--- src/rtl/fifo_rd_stream.sv ---
// ============================================================================
// Module   : fifo_rd_stream
// Purpose  : Drains a synchronous FIFO with 1-cycle read latency into a
//            valid/ready stream through a 2-entry skid buffer.
//            Optional statistics counters: FIFO_RD_STREAM_STATS_EN.
// Revision : 1.0 - initial release
// ============================================================================
`default_nettype none
`timescale 1ns/1ps

module fifo_rd_stream #(
    parameter int N     = 3,
    parameter int CNT_W = 16
) (
    input  logic             clk,
    input  logic             rst_n,
    input  logic             fifo_empty,
    output logic             fifo_re,
    input  logic [N-1:0]     fifo_out,
    output logic             m_valid,
    input  logic             m_ready,
    output logic [N-1:0]     m_data,
    output logic             busy
`ifdef FIFO_RD_STREAM_STATS_EN
    ,
    output logic [CNT_W-1:0] word_cnt,
    output logic [CNT_W-1:0] stall_cnt
`endif
);

    localparam logic [1:0] S0 = 2'd0;
    localparam logic [1:0] S1 = 2'd1;
    localparam logic [1:0] S2 = 2'd2;

    logic [1:0]   r_occ;
    logic         r_pend;
    logic [N-1:0] r_buf0;
    logic [N-1:0] r_buf1;
    logic         w_pop;
    logic [2:0]   w_fill;

    assign m_valid = (r_occ != S0);
    assign m_data  = r_buf0;
    assign busy    = r_pend || m_valid;
    assign w_pop   = m_valid && m_ready;

    // Occupancy after this cycle, counting the word already in flight.
    assign w_fill  = {1'b0, r_occ} + {2'b00, r_pend} - {2'b00, w_pop};

    // Gated by rst_n so the strobe is low throughout reset.
    assign fifo_re = rst_n && !fifo_empty && (w_fill < 3'd2);

    always_ff @(posedge clk or negedge rst_n) begin
        if (!rst_n) begin
            r_occ  <= S0;
            r_pend <= 1'b0;
            r_buf0 <= '0;
            r_buf1 <= '0;
        end else begin
            r_pend <= fifo_re;
            case ({r_pend, w_pop})
                2'b10: begin
                    case (r_occ)
                        S0: begin
                            r_buf0 <= fifo_out;
                            r_occ  <= S1;
                        end
                        S1: begin
                            r_buf1 <= fifo_out;
                            r_occ  <= S2;
                        end
                        default: ;
                    endcase
                end
                2'b01: begin
                    r_buf0 <= r_buf1;
                    r_occ  <= r_occ - 2'd1;
                end
                2'b11: begin
                    if (r_occ == S2) begin
                        r_buf0 <= r_buf1;
                        r_buf1 <= fifo_out;
                    end else begin
                        r_buf0 <= fifo_out;
                    end
                end
                default: ;
            endcase
        end
    end

    a_no_overflow: assert property (@(posedge clk) disable iff (!rst_n)
        !(r_pend && (r_occ == S2) && !w_pop));

`ifdef FIFO_RD_STREAM_STATS_EN
    always_ff @(posedge clk or negedge rst_n) begin
        if (!rst_n) begin
            word_cnt  <= '0;
            stall_cnt <= '0;
        end else begin
            if (w_pop)
                word_cnt <= word_cnt + 1'b1;
            if (m_valid && !m_ready)
                stall_cnt <= stall_cnt + 1'b1;
        end
    end
`else
    // Counter width only matters when statistics are built in.
    if (CNT_W < 1) begin : g_cnt_w_unused
    end
`endif

endmodule

`default_nettype wire
--- config.mk ---
export PLATFORM = ihp-sg13g2
export DESIGN_NAME = fifo_rd_stream
export DESIGN_NICKNAME = d
export VERILOG_FILES = /design/src/rtl/fifo_rd_stream.sv
export SDC_FILE = /design/constraint.sdc
export NUM_CORES = 1
export LEC_CHECK = 0
export ABC_AREA = 1
export BUFFER_PORTS_ARGS = -buffer_cell sg13g2_buf_2
export CORE_AREA = 17 17 80 83
export CTS_BUF_LIST = sg13g2_buf_8
export DETAILED_ROUTE_END_ITERATION = 8
export DIE_AREA = 0 0 97 100
export PLACE_DENSITY_LB_ADDON = 0.2
export SETUP_SLACK_MARGIN = 0.4
export SLEW_MARGIN = 20
export SYNTH_ARGS = -nofsm -noshare
export SYNTH_HDL_FRONTEND = slang
export SYNTH_SLANG_ARGS = --single-unit
--- constraint.sdc ---
create_clock -name clk -period 0.8 [get_ports clk]
set_input_delay 0.04 -clock clk [delete_from_list [all_inputs] [get_ports clk]]
set_output_delay 0.04 -clock clk [all_outputs]
set_load 0.03 [all_outputs]
### After elaboration in Yosys (flattened, before gate mapping)

Cells that the tools add are included.

* memory bits (writable): 0
* word-level logic and storage cells: 38
* ROM bits: 0
* latch bits: 0
* output and inout port bits: 6
* register bits: 9
* input port bits: 7
* memories: 0

* shifts and indexed selects: 0
* div/mod/pow operators: 0
* eq/ne operators: 9
* order comparisons: 1
* add/subtract/negate cells: 3
* bitwise logic cells: 0
* muxes and demuxes: 8
* reductions and logical operators: 13
* $mul: 0

Operators by type and width (number)
* $mux 3: 4
* $pmux 3 s3: 1
* $pmux 2 s2: 2
* $eq 2x2->1 const B: 3
* $pmux 3 s2: 1
* $reduce_bool 2->1: 3
* $eq 2x1->1 const B: 2
* $ne 2x2->1 const B: 2
* $reduce_and 2->1: 2
* $add 2x1->3: 1
* $logic_and 1x1->1: 3
* $lt 3x2->1 const B: 1
* $ne 3x2->1 const B: 1
* $reduce_and 3->1: 1
* $reduce_bool 3->1: 1
* $sub 3x1->3: 1
* $logic_not 2->1: 1
* $ne 2x1->1 const B: 1
* $sub 2x1->2 const B: 1
* $logic_not 1->1: 1
* $logic_or 1x1->1: 1

### Logic depth before layout (Yosys ltp)

Gate-level depths: netlist of run 1.

* depth in word-level cells: 5
* depth in mapped cells: 7

### Least setup slack after synthesis of run 1

Ideal clock, no wire load.

* path type: register -> register
* start point: register r_occ[0]
* end point: register r_pend
* slack: -33 ps
* cell stages (with the launch flop): 6
* buffers on the path: 0
* required time: 602 ps
* arrival time: 635 ps
* cell sequence: dfrbpq_1 nor3_1 nor2_1 inv_1 o21ai_1 nor2_1

* word-level cells in the longest chain between the ends: 5
* elaborated cells on any way between the ends: 6
* classes of those cells: 2 x add/sub; 1 x order compare; 3 x reduce/logical

RTL lines
* start, declared: line 35 `logic [1:0] r_occ;`
* start signal, assigned: line 77 `r_occ <= r_occ - 2'd1;`
* branches (longest 2 deep; another with $add 2x1->3)
* $sub 3x1->3 *: line 48 `assign w_fill = {1'b0, r_occ} + {2'b00, r_pend} - {2'b00, w_pop};`
* $lt 3x2->1 *: line 51 `assign fifo_re = rst_n && !fifo_empty && (w_fill < 3'd2);`
* $logic_and 1x1->1 *: line 51
* net fifo_re: line 18 `output logic fifo_re,`
* end signal, assigned: line 60 `r_pend <= fifo_re;`
* end, declared: line 36 `logic r_pend;`

Mark *: on every way through the listed nets, which the timed path passes.
A chain may end at the register's enable or synchronous reset.

### Worst setup path after layout of run 1

* start point: register r_occ[1]
* end point: register r_buf1[0]

* word-level cells in the longest chain between the ends: 5
* elaborated cells on any way between the ends: 11
* classes of those cells: 6 x eq/ne; 1 x mux; 4 x reduce/logical

RTL lines
* $reduce_bool 2->1: line 42 `assign m_valid = (r_occ != S0);`
* $logic_and 1x1->1: line 45 `assign w_pop = m_valid && m_ready;`
* $eq 2x2->1: line 61 `case ({r_pend, w_pop})`
* $ne 2x2->1 (no line) / $reduce_bool 2->1 (equally long branches)
* $reduce_and 3->1 (no line)
* end signal, assigned: line 69 `r_buf1 <= fifo_out;`
* end signal, assigned: line 82 `r_buf1 <= fifo_out;`
* end, declared: line 38 `logic [N-1:0] r_buf1;`

Parallel ways exist; a longest one is shown, timed or not.

==> results of run 1 <==
## area by class of cell
class	instances	area (sq um)	area share, %
Clock inverter	1	5.44	0.444
Sequential cell	9	450	36.7
Timing Repair Buffer	18	234	19.1
Clock buffer	3	70.8	5.77
Inverter	14	85.3	6.95
Multi-Input combinational cell	41	381	31.1
## per-layer routing
metal   part of all wire [%]  GRT usage [%]
Metal5                     0              0
Metal4                     0              0
Metal3                    45           4.56
Metal2                    55           6.55
## metrics by stage
| stage | hold WS, ns | instance area [sq um] | TNS, ns |
|---|---|---|---|
| finish | 0.0881 | 1230 | 0 |
| global route | 0.0936 | 1230 | -0.363 |
| CTS | 0.0875 | 1220 | 0 |
| detailed placement | 0.216 | 1030 | 0 |
| global placement | 0.212 | 1030 | 0 |
| floorplan | 0.137 | 902 | 0 |
## how the worst min path moves through the flow
stage           startpoint         to  slack [ns]  depth (start not counted)
3_3_place_gp   fifo_out[0]  r_buf1[0]        0.21                          3
6_report       fifo_out[0]  r_buf1[0]        0.09                          3
2_1_floorplan        rst_n  m_data[0]        0.14                          0
3_5_place_dp   fifo_out[1]  r_buf1[1]        0.22                          3
5_1_grt        fifo_out[0]  r_buf1[0]        0.09                          3
4_1_cts        fifo_out[0]  r_buf1[0]        0.09                          3
## state kept, by name (all words and copies together), names as in the netlist
register and flops:
r_pend 1, r_buf1 3, r_occ 2, m_data 3
## Yosys cell counts
library cell	number
nor2b_2	1
nand2_2	3
nand2_1	17
xnor2_1	1
a21oi_2	1
nand2b_1	2
nor3_1	1
nor2_2	1
o21ai_1	4
dfrbpq_1	9
inv_2	2
nand3_1	8
nor2_1	2
inv_1	12
## cells by family (layout without fill, tap and decap cells)
family / Yosys count / in the layout
compound gates: 5 / 5
buf+inv: 14 / 36
xor+xnor: 1 / 1
simple gates: 35 / 35
flops: 9 / 9
## worst reg2reg max path: cells and delay by family (launching register included)
| family | cells | stage delay, ns |
|---|---|---|
| compound gates | 2 | 0.22 |
| simple gates | 1 | 0.10 |
| buf+inv | 2 | 0.16 |
| flops | 1 | 0.20 |
## power by group through the flow
| stage | clock network [mW] | registers (mW) | logic, mW |
|---|---|---|---|
| global placement | 0 | 0.981 | 0.678 |
| finish | 0.400 | 1.01 | 0.877 |
| CTS | 0.407 | 1.01 | 0.884 |
| detailed placement | 0 | 0.982 | 0.679 |
| floorplan | 0 | 1.04 | 0.403 |
| global route | 0.428 | 1.02 | 0.954 |
## what timing repair did
action	in CTS	in global routing
pin swaps	6	1
endpoints found under the setup margin	15	15
endpoints found under the hold margin	0	0
setup buffers	3	1
resized for setup	18	1
==> results.md, run 1 <==
* CP Launch Type: register
* Critical path fanouts, max at 6
* Clock sink count at 9
* Routed Antenna Nets at 0
* Die area at 0.00970 sq mm
* Clk pwr share at 17.5%
* Largest net degree at the start of global routing at 7
* CTS max path bufs at 2
* Crit path time final at 0.794 ns
* Slowest cell on crit path: dfrbpq_1
* Wirelength per Cell at 18.9 um
* WL Metal2 at 896 um
* Root Buffer: buf_8
* Post-synthesis sequential area ratio at 50.1%
* Metal4 routed WL at 0 um
* Metal3 WL post-DR at 732 um
* IO Count at 13
* Commonest non-fill, non-tap cell in the layout: nand2_1
* Syn Area/Cell at 13.7 sq um
* Status: finished, final reports clean
* Period Utilization, post-route at 99.3%
* Final wirelength at 1630 um
* Starting Density at 23.3%
* Post-synthesis compound-gate area fraction at 5.77%
* Critical path data required time at 0.81 ns
* Die Height at 100 um
* Post-synth top area share at 50.1%
* Die X at 97 um
* Static leakage at 165 nW
* Reg2reg end: r_buf1[0]
* Slew @ Worst Pin at 0.159 ns
* Drt first pass iters at 3
* Synth area leaders: dfrbpq_1 50%, nand2_1 14%, nand3_1 8.2%
* FF+latch count, synth at 9
* Initial antenna violation count at 0
* Comb power frac at 38.4%
* Area of the mapped netlist at 880 sq um
* Drt via density at 5.01
* Clk Latency, worst-skew pair at 0.12 ns
* Largest stage delay, worst path at 0.20 ns
* XOR/XNOR Fraction of Synth Area at 1.65%
* Worst Path Arrival at 0.80 ns
* Int Pwr at 1.62 mW
* DR vias at 431
* Hold WC Path Type: input port to register
* Pwr Total at 2.28 mW
* Crit path depth at 5
* Crit path to: r_buf1[0]
* H-tree depth at 1
* Dpl hpwl at 1280 um
* Synth Warn # at 1
* CTS tree: built
* Worst Reg-to-Reg Cells at 5
* Unrepaired setup endpoints after global routing: true
* R2R Setup Slk at 0.006 ns
* Largest family of logic cells by synthesized area: simple AND/OR/NAND/NOR gates
* Worst-path clk slew at 0.02 ns
* Slew Limit Fails at 0
* GRT Total Usage at 2.71%
* Diodes inserted at 0
* Flop pwr share at 44.1%
* Slew headroom at 93.7%
* P per Cell Area at 1860 mW/mm^2
* Simple-Gate Fraction of Synth Area at 33.4%
* Area Overhead vs Synth at 39.4%
* Placed Cells incl. Taps at 78
* Worst Setup SP: r_occ[1]
* Syn nets at 71
* Vias in the first global route at 453
* Final hold violations at 0
* Std cell rows at 16
* Share of layout cells above drive strength 1 at 44.2%
* Core Util, Final at 32.5%
* Max VDD drop at 0.00667 V
* Clk_skew at 0.000288 ns
* Tapcells at 0
* # hold bufs at CTS at 0
* R2R Path Start: r_occ[1]
* CP Cell Sequence: inv_2, nand3_1, a21oi_2, buf_1, o21ai_1
* Net Sw Frac at 28.9%
* Core area at 0.00377 sq mm
* Max-fanout violation count at 0
* First-pass GRT wire length at 2620 um
* Net load switching power at 0.661 mW
* Post-synthesis mux area share at 0%
* Mapped Cells at 64
* Grt total ovfl at 0
* Fmax achieved at 1260 MHz
* Worst slack, placed at 0.0444 ns
* Final setup viols at 0
* CP delay by family, top: compound AO/OA/AOI/OAI gates
* Residual DRC count at 0
* GPL Wtd Cong at 0.473
* Critical path class: register to register
* Final nets at 94
* Worst Setup End Kind: register
* Worst path bufs/invs at 2
* Fill cells at 266
* Library cells used by synthesis at 14
* Non-Filler Instances at 86
* Post-synth top area cell: dfrbpq_1
* CTS Buf Count at 3
* Initial detailed-routing violation count at 13
* Commonest cells after routing, fill and taps aside: 14 x nand2_1, 10 x inv_1, 8 x nand3_1, 8 x buf_8, 8 x buf_2
* Final worst slack at 0.00596 ns
* Number of port buffers at 12
* MaxCap Viol Count at 0
No activity file was read; power rests on OpenSTA's default activity.
==> inputs of run 2 (changes only) <==
Clock period 0.8 ns to 0.9 ns, I/O delays scaled along.
==> results.md, run 2 (synthesis gave the netlist of run 1 again) <==
* Largest stage delay, worst path at 0.22 ns (was 0.20 ns)
* H-tree depth at 1 (unchanged)
* Period Utilization, post-route at 90.3%
* Drt via density at 5.23 (was 5.01)
* Commonest non-fill, non-tap cell in the layout: nand2_1 (unchanged)
* Fmax achieved at 1230 MHz
* Commonest cells after routing, fill and taps aside: 14 x nand2_1, 10 x inv_1, 10 x buf_2 (was 14 x nand2_1, 10 x inv_1, 8 x nand3_1, 8 x buf_8, 8 x buf_2)
* Largest net degree at the start of global routing at 8 (was 7)
* Final nets at 94 (unchanged)
* Multi-input logic area at 381 sq um (unchanged)
* Worst hold stages at 3 (unchanged)
* CP delay by family, top: flip-flops (was compound AO/OA/AOI/OAI gates)
* Worst slack, placed at 0.124 ns (was 0.0444 ns)
* Status: finished, final reports clean (unchanged)
* P per Cell Area at 1650 mW/mm^2 (was 1860 mW/mm^2)
* MaxCap Viol Count at 0 (unchanged)
* Diodes inserted at 0 (unchanged)
* GPL Wtd Cong at 0.477 (was 0.473)
* Critical path class: register to output pin (was register to register)
* FF+latch area at 445 sq um (was 450 sq um)
* Unrepaired setup endpoints after global routing: true (unchanged)
* Crit path time final at 0.812 ns
* Number of port buffers at 12 (unchanged)
* Final setup viols at 0 (unchanged)
* Die Height at 100 um (unchanged)
* Metal4 routed WL at 26 um (was 0 um)
* Tapcells at 0 (unchanged)
* Clk_skew at 0.000558 ns (was 0.000288 ns)
* Clock sink count at 9 (unchanged)
* Worst Reg-to-Reg Cells at 6 (was 5)
* Worst Setup End Kind: output pin (was register)
* CP Launch Type: register (unchanged)
* Core area at 0.00377 sq mm (unchanged)
* Final worst slack at 0.0876 ns (was 0.00596 ns)
* Dpl hpwl at 1280 um (about the same)
* Static leakage at 167 nW (was 165 nW)
* Worst path bufs/invs at 2 (unchanged)
* Metal3 WL post-DR at 746 um (was 732 um)
* Initial antenna violation count at 0 (unchanged)
* Slowest cell on crit path: dfrbpq_2 (was dfrbpq_1)
* Starting Density at 23.3% (unchanged)
* Std cell rows at 16 (unchanged)
* CTS Buf Count at 3 (unchanged)
* GRT Total Usage at 2.74% (was 2.71%)
* Worst Path Arrival at 0.77 ns (was 0.80 ns)
* Die X at 97 um (unchanged)
* TNS Setup at 0 ns (unchanged)
* Min-delay src: fifo_out[2] (was fifo_out[0])
* Worst-path clk slew at 0.02 ns (about the same)
* Reg2reg end: r_occ[0] (was r_buf1[0])
* R2R Setup Slk at 0.13 ns (was 0.006 ns)
* Hold WC Path Type: input port to register (unchanged)
* Drt first pass iters at 4 (was 3)
* Critical path fanouts, max at 5 (was 6)
* IO Count at 13 (unchanged)
* First-pass GRT wire length at 2700 um (was 2620 um)
* DR vias at 450 (was 431)
* # hold bufs at CTS at 0 (unchanged)
* Slew @ Worst Pin at 0.137 ns (was 0.159 ns)
* Wirelength per Cell at 18.9 um (about the same)
* Slew Limit Fails at 0 (unchanged)
* CTS max path bufs at 2 (unchanged)
* Residual DRC count at 0 (unchanged)
* Pwr Total at 1.96 mW (was 2.28 mW)
* Area Overhead vs Synth at 34.6% (was 39.4%)
* Routed Antenna Nets at 0 (unchanged)
* Max-fanout violation count at 0 (unchanged)
* CP Cell Sequence: nor3_2, nor2_1, inv_1, o21ai_1, nor2_2, buf_8 (was inv_2, nand3_1, a21oi_2, buf_1, o21ai_1)
* Root Buffer: buf_8 (unchanged)
* WL Metal2 at 854 um (was 896 um)
* Critical path data required time at 0.85 ns (was 0.81 ns)
* Final wirelength at 1630 um (about the same)
* Final hold violations at 0 (unchanged)
* Initial detailed-routing violation count at 28 (was 13)
* Vias in the first global route at 449 (was 453)
* Fill cells at 266 (unchanged)
* CTS tree: built (unchanged)
* Grt total ovfl at 0 (unchanged)
* Die area at 0.00970 sq mm (unchanged)
* Share of layout cells above drive strength 1 at 39.5% (was 44.2%)
* Clk Latency, worst-skew pair at 0.12 ns (about the same)
* Worst Hold Path EP: r_buf1[2] (was r_buf1[0])
* Slew headroom at 94.5% (was 93.7%)
* Max VDD drop at 0.00763 V (was 0.00667 V)
* R2R Path Start: r_occ[0] (was r_occ[1])
-- run 2: cell count changes in the layout (fill, tap and decap cells not counted) --
cell / delta
buf_8: -2
buf_1: +1
dfrbpq_1: +3
dfrbpq_2: -3
buf_4: -1
buf_2: +2
-- run 2: worst register-to-register path, delay by kind of cell, from the launching register on --
kind,cells,stage delay [ns]
flip-flops,1,0.23
AND/OR/NAND/NOR,4,0.28
buffers and inverters,1,0.06
XOR/XNOR,1,0.08
-- run 2: final cells by class --
cell class,count,area share [%]
clock buffer,3,5.97
clock inverter,1,0.459
timing repair buffer,18,16.7
sequential,9,37.5
inverter,14,7.20
multi-input combinational,41,32.2
-- run 2: how the worst max path moves through the flow --
| stage | startpoint | endpoint | slack [ns] | cells after the start |
|---|---|---|---|---|
| final | r_occ[0] | fifo_re | 0.09 | 6 |
| after global routing | r_occ[0] | fifo_re | 0.03 | 6 |
| after CTS | r_pend | fifo_re | 0.11 | 6 |
| after detailed placement | r_occ[0] | r_buf1[0] | 0.12 | 5 |
| after global placement | r_occ[0] | m_data[0] | 0.12 | 7 |
| after floorplan | r_pend | r_pend | 0.20 | 5 |
-- run 2: what timing repair did --
action,CTS,global route
hold endpoints to repair,0,0
gates resized for setup,10,1
pin swaps,7,5
setup endpoints to repair,12,12
setup buffers,4,1
-- run 2: through the flow --
step	utilization, %	cell area, sq um	cells	hold slack, ns
after floorplan	-	898	64	0.142
after global placement	26.9	1010	77	0.218
after detailed placement	26.9	1010	77	0.226
after CTS	31.1	1170	85	0.0923
after global routing	31.4	1180	86	0.117
final	31.4	1180	86	0.101
-- run 2: metal layers --
layer,share of wire [%],up-vias,global-route usage [%]
Metal1,-,249,-
Metal2,52,193,6.93
Metal3,46,8,4.41
Metal4,1.6,0,0
Metal5,0,-,0
-- run 2: where the power goes --
part	internal, mW	switching [mW]
clock	0.248	0.106
sequential	0.802	0.0745
combinational	0.327	0.401
total	1.38	0.582
